==> src/rtl/seq_restoring_divider.sv <==
// seq_restoring_divider
//   Sequential radix-2 restoring divider: unsigned DW-bit dividend divided by
//   an unsigned VW-bit divisor, one quotient bit per clock, valid/ready on the
//   input and output sides. Used to divide a multiplier product back by one
//   operand when characterising multiplier errors.
//
//   Optional feature (macro DIV_EARLY_EXIT_EN):
//     defined   - divisor == 0 or dividend < divisor finishes after a single
//                 CALC cycle instead of DW cycles; results are unchanged.
//     undefined - every operation spends DW cycles in CALC.

module seq_restoring_divider #(
    parameter int DW = 16,
    parameter int VW = 8
) (
    input  logic          CLK,
    input  logic          RST,
    input  logic          in_valid,
    output logic          in_ready,
    input  logic [DW-1:0] dividend,
    input  logic [VW-1:0] divisor,
    output logic          out_valid,
    input  logic          out_ready,
    output logic [DW-1:0] quotient,
    output logic [VW-1:0] remainder,
    output logic          div_by_zero
);

    // One extra bit so the counter can represent DW itself.
    localparam int CW = $clog2(DW) + 1;

    typedef enum logic [1:0] {
        S_IDLE,
        S_CALC,
        S_DONE
    } state_t;

    state_t        state_q, state_d;

    // Working datapath: loaded on accept, so it needs no reset.
    logic [DW-1:0] work_q, work_d;       // dividend bits shift out, quotient bits shift in
    logic [VW:0]   part_q, part_d;       // partial remainder, one bit wider than the divisor
    logic [VW-1:0] dvs_q, dvs_d;         // captured divisor
    logic [VW-1:0] dvd_lo_q, dvd_lo_d;   // captured dividend LSBs for the short-cut results
    logic [CW-1:0] cnt_q, cnt_d;         // iteration counter
    logic          early_q, early_d;     // operation finishes after one CALC cycle

    // Result registers: visible on the outputs, cleared by reset.
    logic [DW-1:0] quot_q, quot_d;
    logic [VW-1:0] rem_q, rem_d;
    logic          dbz_q, dbz_d;

    logic [VW:0]   trial;
    logic [VW:0]   trial_sub;
    logic          q_bit;
    logic          early;

    // Shift the next dividend bit into the partial remainder and try a subtract.
    // The partial remainder is always below the divisor, so its top bit is
    // zero before the shift and nothing is lost.
    assign trial     = {part_q[VW-1:0], work_q[DW-1]};
    assign trial_sub = trial - {1'b0, dvs_q};
    assign q_bit     = (trial >= {1'b0, dvs_q});

`ifdef DIV_EARLY_EXIT_EN
    assign early = (divisor == '0) || (DW'(divisor) > dividend);
`else
    assign early = 1'b0;
`endif

    assign quotient    = quot_q;
    assign remainder   = rem_q;
    assign div_by_zero = dbz_q;

    // Next-state, datapath update and handshake outputs.
    // NOTE: every signal written here gets a default first so no path can infer a latch.
    always_comb begin
        state_d   = state_q;
        work_d    = work_q;
        part_d    = part_q;
        dvs_d     = dvs_q;
        dvd_lo_d  = dvd_lo_q;
        cnt_d     = cnt_q;
        early_d   = early_q;
        quot_d    = quot_q;
        rem_d     = rem_q;
        dbz_d     = dbz_q;
        in_ready  = (state_q == S_IDLE);
        out_valid = (state_q == S_DONE);

        unique case (state_q)
            S_IDLE: begin
                if (in_valid) begin
                    work_d   = dividend;
                    part_d   = '0;
                    dvs_d    = divisor;
                    dvd_lo_d = dividend[VW-1:0];
                    cnt_d    = '0;
                    early_d  = early;
                    state_d  = S_CALC;
                end
            end

            S_CALC: begin
                if (early_q) begin
                    // Short cut: either divide-by-zero or a zero quotient.
                    state_d = S_DONE;
                    quot_d  = (dvs_q == '0) ? '1 : '0;
                    rem_d   = dvd_lo_q;
                    dbz_d   = (dvs_q == '0);
                end else begin
                    work_d = {work_q[DW-2:0], q_bit};
                    part_d = q_bit ? trial_sub : trial;
                    cnt_d  = cnt_q + 1'b1;
                    if (cnt_q == CW'(DW - 1)) begin
                        state_d = S_DONE;
                        if (dvs_q == '0) begin
                            // The iteration still ran; its result is replaced here.
                            quot_d = '1;
                            rem_d  = dvd_lo_q;
                            dbz_d  = 1'b1;
                        end else begin
                            quot_d = {work_q[DW-2:0], q_bit};
                            rem_d  = part_d[VW-1:0];
                            dbz_d  = 1'b0;
                        end
                    end
                end
            end

            S_DONE: begin
                // Results stay frozen until the consumer takes them.
                if (out_ready) begin
                    state_d = S_IDLE;
                end
            end

            default: begin
                state_d = S_IDLE;
            end
        endcase
    end

    // State and result registers with synchronous reset.
    // NOTE: sequential state uses non-blocking assignments so every flop samples pre-edge values.
    always_ff @(posedge CLK) begin
        if (RST) begin
            state_q <= S_IDLE;
            quot_q  <= '0;
            rem_q   <= '0;
            dbz_q   <= 1'b0;
        end else begin
            state_q <= state_d;
            quot_q  <= quot_d;
            rem_q   <= rem_d;
            dbz_q   <= dbz_d;
        end
    end

    // Working datapath registers, always loaded on accept before use.
    // NOTE: these carry no reset; their contents are never observed before an accept overwrites them.
    always_ff @(posedge CLK) begin
        work_q   <= work_d;
        part_q   <= part_d;
        dvs_q    <= dvs_d;
        dvd_lo_q <= dvd_lo_d;
        cnt_q    <= cnt_d;
        early_q  <= early_d;
    end

endmodule

==> config.mk <==
export PLATFORM = ihp-sg13g2
export DESIGN_NAME = seq_restoring_divider
export DESIGN_NICKNAME = d
export VERILOG_FILES = /design/src/rtl/seq_restoring_divider.sv
export SDC_FILE = /design/constraint.sdc
export NUM_CORES = 1
export LEC_CHECK = 0
export BUFFER_PORTS_ARGS = -buffer_cell sg13g2_buf_2
export CAP_MARGIN = 40
export CORE_ASPECT_RATIO = 0.8
export CORE_MARGIN = 24
export CORE_UTILIZATION = 52
export DETAILED_ROUTE_END_ITERATION = 12
export GPL_TIMING_DRIVEN = 0
export PLACE_DENSITY = 0.78
export SLEW_MARGIN = 20
export SYNTH_ARGS = -nofsm -noshare
export SYNTH_HDL_FRONTEND = slang
export SYNTH_SLANG_ARGS = --single-unit
==> constraint.sdc <==
create_clock -name CLK -period 1.55 [get_ports CLK]
set_clock_uncertainty 0.05 [all_clocks]
set_input_delay 0.155 -clock CLK [delete_from_list [all_inputs] [get_ports CLK]]
set_output_delay 0.155 -clock CLK [all_outputs]
set_load 0.005 [all_outputs]
==> impl_metrics.env, run 1 <==
export IMPL_areaGrowthSynthToFinish_pct=36.5
export IMPL_grt_busiest_layer="Metal2"
export IMPL_grt_ovfl_total=0
export IMPL_grt_max_degree=17
export IMPL_fanout_violations=1
export IMPL_timing_fmax_mhz=534
export IMPL_synth_cell_types=35
export IMPL_htreeDepth=4
export IMPL_diodes=0
export IMPL_nNetsFinal=676
export IMPL_max_stage_delay_ps=260
export IMPL_ys_seq_area_frac=0.512
export IMPL_via_per_inst=5.63
export IMPL_drv_cap=0
export IMPL_yosys_area_top_type="dfrbpq_1"
export IMPL_yosys_top_cells_area="dfrbpq_1 (51%), o21ai_1 (5.8%), nor3_1 (4.9%)"
export IMPL_grt_pass1_wl_microns=24900
export IMPL_ys_warnings_count=1
export IMPL_antenna_found_initial=0
export IMPL_vias=3679
export IMPL_drive_above_1_share=0.200
export IMPL_fin_crit_sh=1.21
export IMPL_grt_pass1_vias=3711
export IMPL_dp_cells=569
export IMPL_violations="fanout limit, setup timing"
export IMPL_drc=0
export IMPL_criticalPathCategory="reg -> reg"
export IMPL_fin_ws_ps=-324
export IMPL_grt_total_usage=0.0842
export IMPL_cp_slowest_cell="and4_1"
export IMPL_hold_class="in -> reg"
export IMPL_fp_dieW_microns=177
export IMPL_synth_top_cell_area_share=0.512
export IMPL_clock_latency_ps=340
export IMPL_utilization=0.746
export IMPL_pre_cts_ws_ps=-662
export IMPL_rsz0062_at_grt="true"
export IMPL_gr_usage_metal3=0.138
export IMPL_synthCells=420
export IMPL_drt_first_iter_violations=299
export IMPL_cp_data_arrival_time_ps=2040
export IMPL_p_int_mw=3.78
export IMPL_start_kind="register"
export IMPL_pwr_share_comb=0.131
export IMPL_path_buf_inv=3
export IMPL_die_area_sq_mm=0.0267
export IMPL_cts_tree="built"
export IMPL_clkTransAtPathRegs_ps=30
export IMPL_syn_area_sq_mm=0.00688
export IMPL_place_gp_congestion=0.499
export IMPL_dp_hpwl_microns=11300
export IMPL_crit_chain="buf_2 > a221oi_1 > and4_1 > a221oi_1 > nor3_2 > nor4_2 > buf_2 > buf_2 > or2_2 > a221oi_1 > a21o_1"
export IMPL_ant_nets=0
export IMPL_io_pins=55
export IMPL_ir_drop_v=0.00575
export IMPL_finalCriticalPeriod_ps=1870
export IMPL_end_kind="register"
export IMPL_synth_ff_type="dfrbpq_1"
export IMPL_cts_buffers=17
export IMPL_total_power_mw=4.72
export IMPL_synth_avg_cell_area_sq_um=16.4
export IMPL_dpl_cell_area_sq_mm=0.00806
export IMPL_clock_path_buffers=2
export IMPL_start_util=0.547
export IMPL_status="complete, but fails checks"
export IMPL_relSlewSlack=0.863
export IMPL_dr_pass1_iters=4
export IMPL_crit_required_ps=1720
export IMPL_row_count=26
export IMPL_portBuffers=53
export IMPL_slew_viol_final=0
export IMPL_die_h_microns=151
export IMPL_hold_worst_slack_ps=38.8
export IMPL_fin_area_sq_mm=0.00939
export IMPL_power_switching_uw=942
export IMPL_static_leakage_power_nw=272
export IMPL_power_share_clock=0.281
export IMPL_cts_root_buf="buf_4"
export IMPL_fin_cells=654
export IMPL_crit_family="compound AO/OA/AOI/OAI gates"
export IMPL_core_sq_mm=0.0126
export IMPL_swShare=0.199
export IMPL_hold_viol=0
export IMPL_tns_ps=-4060
export IMPL_tapCellCount=0
export IMPL_p_per_area_mw_per_mm2=503
export IMPL_wl_per_cell_microns=24.8
export IMPL_cts_sinks=72
export IMPL_setup_viol=18
export IMPL_drt_total_wl_microns=16200
export IMPL_pwr_share_seq=0.588
export IMPL_worst_slew_pin_slew_ps=345
export IMPL_synth_seq_cells=72
export IMPL_grtUsagemetal2=0.203
export IMPL_use_metal4=0.00437
export IMPL_crit_fanout=7
## area by class of cell
class                           count  area [sq um]
Multi-Input combinational cell    310          3160
Buffer                             22           218
Fill cell                         521          3200
Tie cell                           72           523
Sequential cell                    72          3540
Timing Repair Buffer              140          1450
Clock inverter                      8          43.5
Clock buffer                       17           392
Inverter                           13          76.2
## synth_stat cells (2+ instances only)
cell type,instances
a21o_1,3
a21oi_1,27
a221oi_1,4
a22oi_1,2
and2_1,20
buf_1,18
buf_4,3
buf_8,2
dfrbpq_1,72
inv_1,13
mux2_1,17
nand2_1,42
nand2b_1,11
nand3_1,7
nand3b_1,7
nand4_1,3
nor2_1,39
nor2b_1,14
nor3_1,37
nor4_1,7
nor4_2,2
o21ai_1,44
or3_1,2
xnor2_1,11
xor2_1,3
## layer usage
metal	wire [microns]	up-vias
Metal5	24	-
Metal4	882	2
Metal3	7190	143
Metal2	8120	1647
Metal1	-	1887
## sequential cells by signal, summed over array words and instances (netlist names)
| register | cells |
|---|---|
| dvs_q | 8 |
| quotient | 16 |
| state_q | 2 |
| dvd_lo_q | 8 |
| div_by_zero | 1 |
| work_q | 16 |
| remainder | 8 |
| cnt_q | 5 |
| part_q | 8 |
## final timing paths
path                start      endpoint  slack (ps)  cells after the start
min                   RST  remainder[0]          40                      3
max              dvs_q[2]  remainder[3]        -320                     11
min reg2reg  remainder[2]  remainder[2]         240                      2
max reg2reg      dvs_q[2]  remainder[3]        -320                     11
## power by group through the flow
stage	Combinational, mW	Sequential (mW)	Clock (mW)
4_1_cts	0.552	2.77	1.34
3_5_place_dp	0.438	2.79	0
5_1_grt	0.678	2.80	1.43
6_report	0.619	2.78	1.33
2_1_floorplan	0.330	2.76	0
3_3_place_gp	0.409	2.79	0
## worst min-delay path, delay by kind of cell
family | cells | cell delay (ps)
AO/OA/AOI/OAI | 1 | 70
buffers and inverters | 1 | 70
AND/OR/NAND/NOR | 1 | 80
## layout by cell type, fill, tap and decap left out, drive strengths merged, types with 15 or more instances in the layout
master,netlist,final
buf,24,155
tiehi,1,72
dfrbpq,72,72
o21ai,44,44
nand2,43,43
nor2,39,39
nor3,37,37
a21oi,27,27
dlygate4sd3,0,24
inv,13,21
and2,20,20
mux2,18,18
nor2b,15,15
## cell families (layout without fill, tap and decap cells)
group                     Yosys count  after routing  share of synthesized area
other                               1             72                    0.00105
muxes                              18             18                     0.0477
and+or+nand+nor                   198            198                      0.255
AOI/OAI and AO/OA                  80             80                      0.111
xor gates and xnor gates           14             14                     0.0295
DFF                                72             72                      0.512
buffers and inverters              37            200                     0.0438
## timing repair
action / 4_1_cts / 5_1_grt
hold endpoints to repair: 31 / 0
pin swaps: 15 / 25
endpoints found under the setup margin: 33 / 33
gates resized for setup: 27 / 33
setup buffers: 26 / 18
hold buffers: 24 / 0
Power figures use the tool's default switching activity.
==> inputs of run 2 (changes only) <==
Settings changed: ABC_AREA from default to 0, SETUP_SLACK_MARGIN from default to 0.15.
==> run 2 against run 1 <==
Against the previous run: critical path depth grew 4; hold slack gained 18 ps; the flow still finishes with violations (fanout limit, setup timing); flip-flop and latch count is the same; routed wire length grew 12%; utilization grew 2.9 points; cell area grew 3.9%.
==> impl_metrics.env, run 2 (same netlist as run 1, synthesis figures left out) <==
export IMPL_drc=0
export IMPL_final_fill_count=489
export IMPL_areaGrowthSynthToFinish_pct=41.8
export IMPL_fin_cells=673
export IMPL_criticalPathCategory="reg -> reg"
export IMPL_power_switching_uw=976
export IMPL_crit_required_ps=1690
export IMPL_portBuffers=53
export IMPL_place_gp_congestion=0.496
export IMPL_wl_metal3_microns=7520
export IMPL_pre_cts_ws_ps=-681
export IMPL_p_per_area_mw_per_mm2=492
export IMPL_grt_max_degree=17
export IMPL_drt_first_iter_violations=418
export IMPL_grt_pass1_vias=3904
export IMPL_cp_data_arrival_time_ps=2010
export IMPL_relSlewSlack=0.887
export IMPL_end_kind="register"
export IMPL_power_share_clock=0.291
export IMPL_cts_sinks=72
export IMPL_dp_cells=569
export IMPL_ir_drop_v=0.0125
export IMPL_metal2_length_microns=8950
export IMPL_p_int_mw=3.83
export IMPL_dr_wl_metal4_microns=1640
export IMPL_swShare=0.203
export IMPL_start_util=0.547
export IMPL_finalCriticalPeriod_ps=1870
export IMPL_tapCellCount=0
export IMPL_wl_per_cell_microns=27.0
export IMPL_vias=4046
export IMPL_worst_slew_pin_slew_ps=285
export IMPL_fin_ws_ps=-321
export IMPL_clock_path_buffers=2
export IMPL_fanout_violations=1
export IMPL_fin_crit_sh=1.21
export IMPL_cts_root_buf="buf_4"
export IMPL_die_h_microns=151
export IMPL_diodes=0
export IMPL_pwr_share_seq=0.579
export IMPL_rsz0062_at_grt="true"
export IMPL_fp_dieW_microns=177
export IMPL_row_count=26
export IMPL_setup_viol=19
export IMPL_multiInputGateArea_sq_mm=0.00323
export IMPL_clkTransAtPathRegs_ps=40
export IMPL_htreeDepth=4
export IMPL_status="complete, but fails checks"
export IMPL_slew_viol_final=0
export IMPL_drive_above_1_share=0.235
export IMPL_mostFrequentLayoutCells="tiehi (72), buf_1 (68), buf_2 (67)"
export IMPL_static_leakage_power_nw=260
export IMPL_crit_fanout=8
export IMPL_nNetsFinal=688
export IMPL_clock_latency_ps=340
export IMPL_cts_tree="built"
export IMPL_hold_class="in -> reg"
export IMPL_timing_fmax_mhz=535
export IMPL_start_kind="register"
export IMPL_grt_ovfl_total=0
export IMPL_hold_viol=0
export IMPL_grt_pass1_wl_microns=26700
export IMPL_cts_buffers=17
export IMPL_ant_nets=0
export IMPL_io_pins=55
export IMPL_via_per_inst=6.01
export IMPL_die_area_sq_mm=0.0267
export IMPL_seq_area_sq_mm=0.00355
export IMPL_hold_worst_slack_ps=57.0
export IMPL_final_common_cell="tiehi"
export IMPL_dp_hpwl_microns=11800
export IMPL_violations="fanout limit, setup timing"
export IMPL_grt_total_usage=0.0896
export IMPL_drt_total_wl_microns=18200
export IMPL_drv_cap=0
export IMPL_antenna_found_initial=0
export IMPL_core_sq_mm=0.0126
export IMPL_dr_pass1_iters=5
export IMPL_pwr_share_comb=0.130
run 2: area by class of cell:
class,instances,area share
Multi-Input combinational cell,310,0.331
Timing Repair Buffer,150,0.165
Tie cell,72,0.0535
Inverter,13,0.00781
Clock inverter,8,0.00446
Clock buffer,24,0.0454
Sequential cell,72,0.363
Buffer,24,0.0303
run 2: repair_timing:
item / 4_1_cts / 5_1_grt
cloned: 0 / 0
hold buffers: 25 / 0
pin swaps: 24 / 11
setup buffers: 39 / 8
gates resized for setup: 61 / 26
setup endpoints to repair: 41 / 48
hold endpoints to repair: 29 / 0
run 2: power groups by stage:
stage	sequential, mW	clock (mW)	combinational (mW)
2_1_floorplan	2.76	0	0.334
3_3_place_gp	2.79	0	0.414
3_5_place_dp	2.79	0	0.446
4_1_cts	2.77	1.41	0.566
5_1_grt	2.79	1.50	0.671
6_report	2.78	1.40	0.626
run 2: layer usage:
| layer | track usage | vias to the layer above | share of wire |
|---|---|---|---|
| Metal5 | 0 | - | 0.0047 |
| Metal4 | 0.00402 | 18 | 0.090 |
| Metal3 | 0.136 | 248 | 0.41 |
| Metal2 | 0.231 | 1852 | 0.49 |
| Metal1 | - | 1928 | - |
run 2: path summary, 6_finish.rpt:
| check | start | end | slack [ps] | cells past startpoint |
|---|---|---|---|---|
| max | dvs_q[2] | remainder[0] | -320 | 15 |
| min | RST | remainder[4] | 60 | 4 |
| max reg2reg | dvs_q[2] | remainder[0] | -320 | 15 |
| min reg2reg | remainder[4] | remainder[4] | 240 | 2 |
run 2: per-stage QoR:
step / power [mW] / cell area (sq um) / util / setup TNS [ps]
after floorplan: 3.10 / 7420 / - / 0
after global placement: 3.20 / 7900 / 0.627 / -2460
after detailed placement: 3.24 / 8080 / 0.642 / -10320
after CTS: 4.75 / 9570 / 0.760 / -3460
after global routing: 4.96 / 9760 / 0.775 / -6300
final: 4.80 / 9760 / 0.775 / -4570
run 2: critical path, stage by stage, from the launching register on:
cell	delay, ps
dfrbpq_1	170
buf_4	80
buf_8	80
and2_1	80
a221oi_1	160
and4_1	200
a221oi_1	50
buf_2	120
nor3_2	100
nor4_2	60
buf_2	110
buf_8	90
buf_16	80
nor2b_2	70
o21ai_1	90
o21ai_1	130
==> inputs of run 3 (changes only) <==
Settings changed: CAP_MARGIN 40 to 20, PLACE_DENSITY 0.78 to default, PLACE_DENSITY_LB_ADDON from default to 0.1.
==> run 3 against run 2 <==
Against the previous run: non-clock buffer count fell by 21; clock-buffer cell count did not move; flip-flop and latch count did not move; the run still ends with fanout limit, setup timing unresolved; die area did not move; power fell by 0.60%.
==> impl_metrics.env, run 3 (same netlist as run 1, synthesis figures left out) <==
export IMPL_grt_pass1_vias=3701
export IMPL_swShare=0.198
export IMPL_r2r_end="remainder[1]"
export IMPL_cts_tree="built"
export IMPL_grt_ovfl_total=0
export IMPL_drt_total_wl_microns=15800
export IMPL_drt_first_iter_violations=292
export IMPL_nNetsFinal=667
export IMPL_crit_fanout=6
export IMPL_path_buf_inv=5
export IMPL_static_leakage_power_nw=263
export IMPL_rsz0062_at_grt="true"
export IMPL_core_sq_mm=0.0126
export IMPL_whs_endpoint="dvd_lo_q[3]"
export IMPL_p_int_mw=3.83
export IMPL_drv_cap=0
export IMPL_mostFrequentLayoutCells="tiehi (72), buf_2 (66), dfrbpq_1 (63)"
export IMPL_cts_sinks=72
export IMPL_grt_pass1_wl_microns=24400
export IMPL_via_per_inst=5.54
export IMPL_htreeDepth=4
export IMPL_start_util=0.547
export IMPL_drive_above_1_share=0.213
export IMPL_routed_top_layer="Metal5"
export IMPL_worst_slew_pin_slew_ps=279
export IMPL_violations="fanout limit, setup timing"
export IMPL_r2r_start="dvs_q[2]"
export IMPL_clock_path_buffers=2
export IMPL_tapCellCount=0
export IMPL_wl_per_cell_microns=24.3
export IMPL_final_fill_count=550
export IMPL_utilization=0.756
export IMPL_max_stage_delay_ps=220
export IMPL_row_count=26
export IMPL_areaGrowthSynthToFinish_pct=38.4
export IMPL_crit_chain="buf_8 > buf_16 > and2_1 > a221oi_1 > and4_1 > a221oi_1 > buf_2 > nor3_2 > nor4_2 > buf_2 > buf_1 > nor2_2 > mux2_1 > a21oi_2"
export IMPL_hold_start="in_valid"
export IMPL_fin_ws_ps=-317
export IMPL_ant_nets=0
export IMPL_relSlewSlack=0.889
export IMPL_fp_dieW_microns=177
export IMPL_cp_slowest_cell="and4_1"
export IMPL_place_gp_congestion=0.492
export IMPL_hold_path_depth=3
export IMPL_hold_class="in -> reg"
export IMPL_wl_metal3_microns=7100
export IMPL_power_share_clock=0.293
export IMPL_pre_cts_ws_ps=-680
export IMPL_grt_max_degree=17
export IMPL_clkTransAtPathRegs_ps=30
export IMPL_dr_wl_metal4_microns=577
export IMPL_cp_data_arrival_time_ps=2040
export IMPL_die_area_sq_mm=0.0267
export IMPL_io_pins=55
export IMPL_status="complete, but fails checks"
export IMPL_setup_viol=18
export IMPL_pwr_share_seq=0.582
export IMPL_fin_crit_sh=1.20
export IMPL_clock_latency_ps=350
export IMPL_portBuffers=53
export IMPL_grt_total_usage=0.0829
export IMPL_worstRegToRegCells=14
export IMPL_metal2_length_microns=8140
export IMPL_power_switching_uw=944
export IMPL_die_h_microns=151
export IMPL_p_per_area_mw_per_mm2=501
export IMPL_pwr_share_comb=0.125
export IMPL_drc=0
export IMPL_cts_root_buf="buf_4"
export IMPL_finalCriticalPeriod_ps=1870
export IMPL_hold_worst_slack_ps=109
export IMPL_slew_viol_final=0
export IMPL_timing_fmax_mhz=536
export IMPL_fanout_violations=1
export IMPL_diodes=0
export IMPL_dp_hpwl_microns=11500
export IMPL_ir_drop_v=0.00392
export IMPL_criticalPathCategory="reg -> reg"
export IMPL_rrSetupSlack_ps=-320
export IMPL_end_kind="register"
export IMPL_vias=3613
export IMPL_cts_buffers=17
export IMPL_crit_required_ps=1720
export IMPL_crit_family="simple AND/OR/NAND/NOR gates"
export IMPL_antenna_found_initial=0
export IMPL_dr_pass1_iters=4
export IMPL_tns_ps=-4100
export IMPL_start_kind="register"
export IMPL_hold_viol=0
export IMPL_final_common_cell="tiehi"
## run 3: tightest hold or removal path: stages
cell and delay (ps):
buf_2 70, nand2_2 100, mux2_1 120
## run 3: how the worst max path moves through the flow
stage | to | start | slack (ps) | cells past startpoint
final | remainder[1] | dvs_q[2] | -320 | 14
after global routing | remainder[1] | dvs_q[2] | -390 | 14
after CTS | remainder[3] | dvs_q[2] | -200 | 13
after detailed placement | remainder[0] | dvs_q[2] | -680 | 13
after global placement | remainder[3] | dvs_q[0] | -260 | 10
after floorplan | remainder[3] | dvs_q[0] | 30 | 10
## run 3: final cells by class
type	count	area (sq um)	area share
Buffer	24	281	0.0295
Sequential cell	72	3540	0.372
Tie cell	72	523	0.0548
Inverter	13	72.6	0.00762
Clock inverter	8	43.5	0.00457
Timing Repair Buffer	129	1460	0.153
Multi-Input combinational cell	310	3160	0.332
Clock buffer	24	443	0.0465
## run 3: per-stage QoR
stage	power [mW]	area [sq um]	cells
floorplan	3.10	7420	491
global placement	3.21	7900	544
detailed placement	3.24	8080	569
CTS	4.74	9320	643
global route	4.96	9530	652
finish	4.77	9530	652
## run 3: repair_timing
item,4_1_cts,5_1_grt
setup endpoints to repair,39,54
gates resized for setup,40,30
pin swaps,20,19
setup buffers,16,9
hold buffers,26,0
endpoints found under the hold margin,32,0
gates cloned,0,0
## run 3: metal layers
| metal | track usage | vias up |
|---|---|---|
| Metal5 | 0 | - |
| Metal4 | 0.00279 | 2 |
| Metal2 | 0.204 | 1649 |
| Metal1 | - | 1873 |
| Metal3 | 0.134 | 89 |
## run 3: power by group through the flow
stage          Clock, mW  Combinational, mW  Sequential [mW]
6_report            1.40              0.597             2.78
5_1_grt             1.52              0.649             2.79
4_1_cts             1.42              0.553             2.77
3_5_place_dp           0              0.448             2.79
3_3_place_gp           0              0.416             2.79
2_1_floorplan          0              0.334             2.76
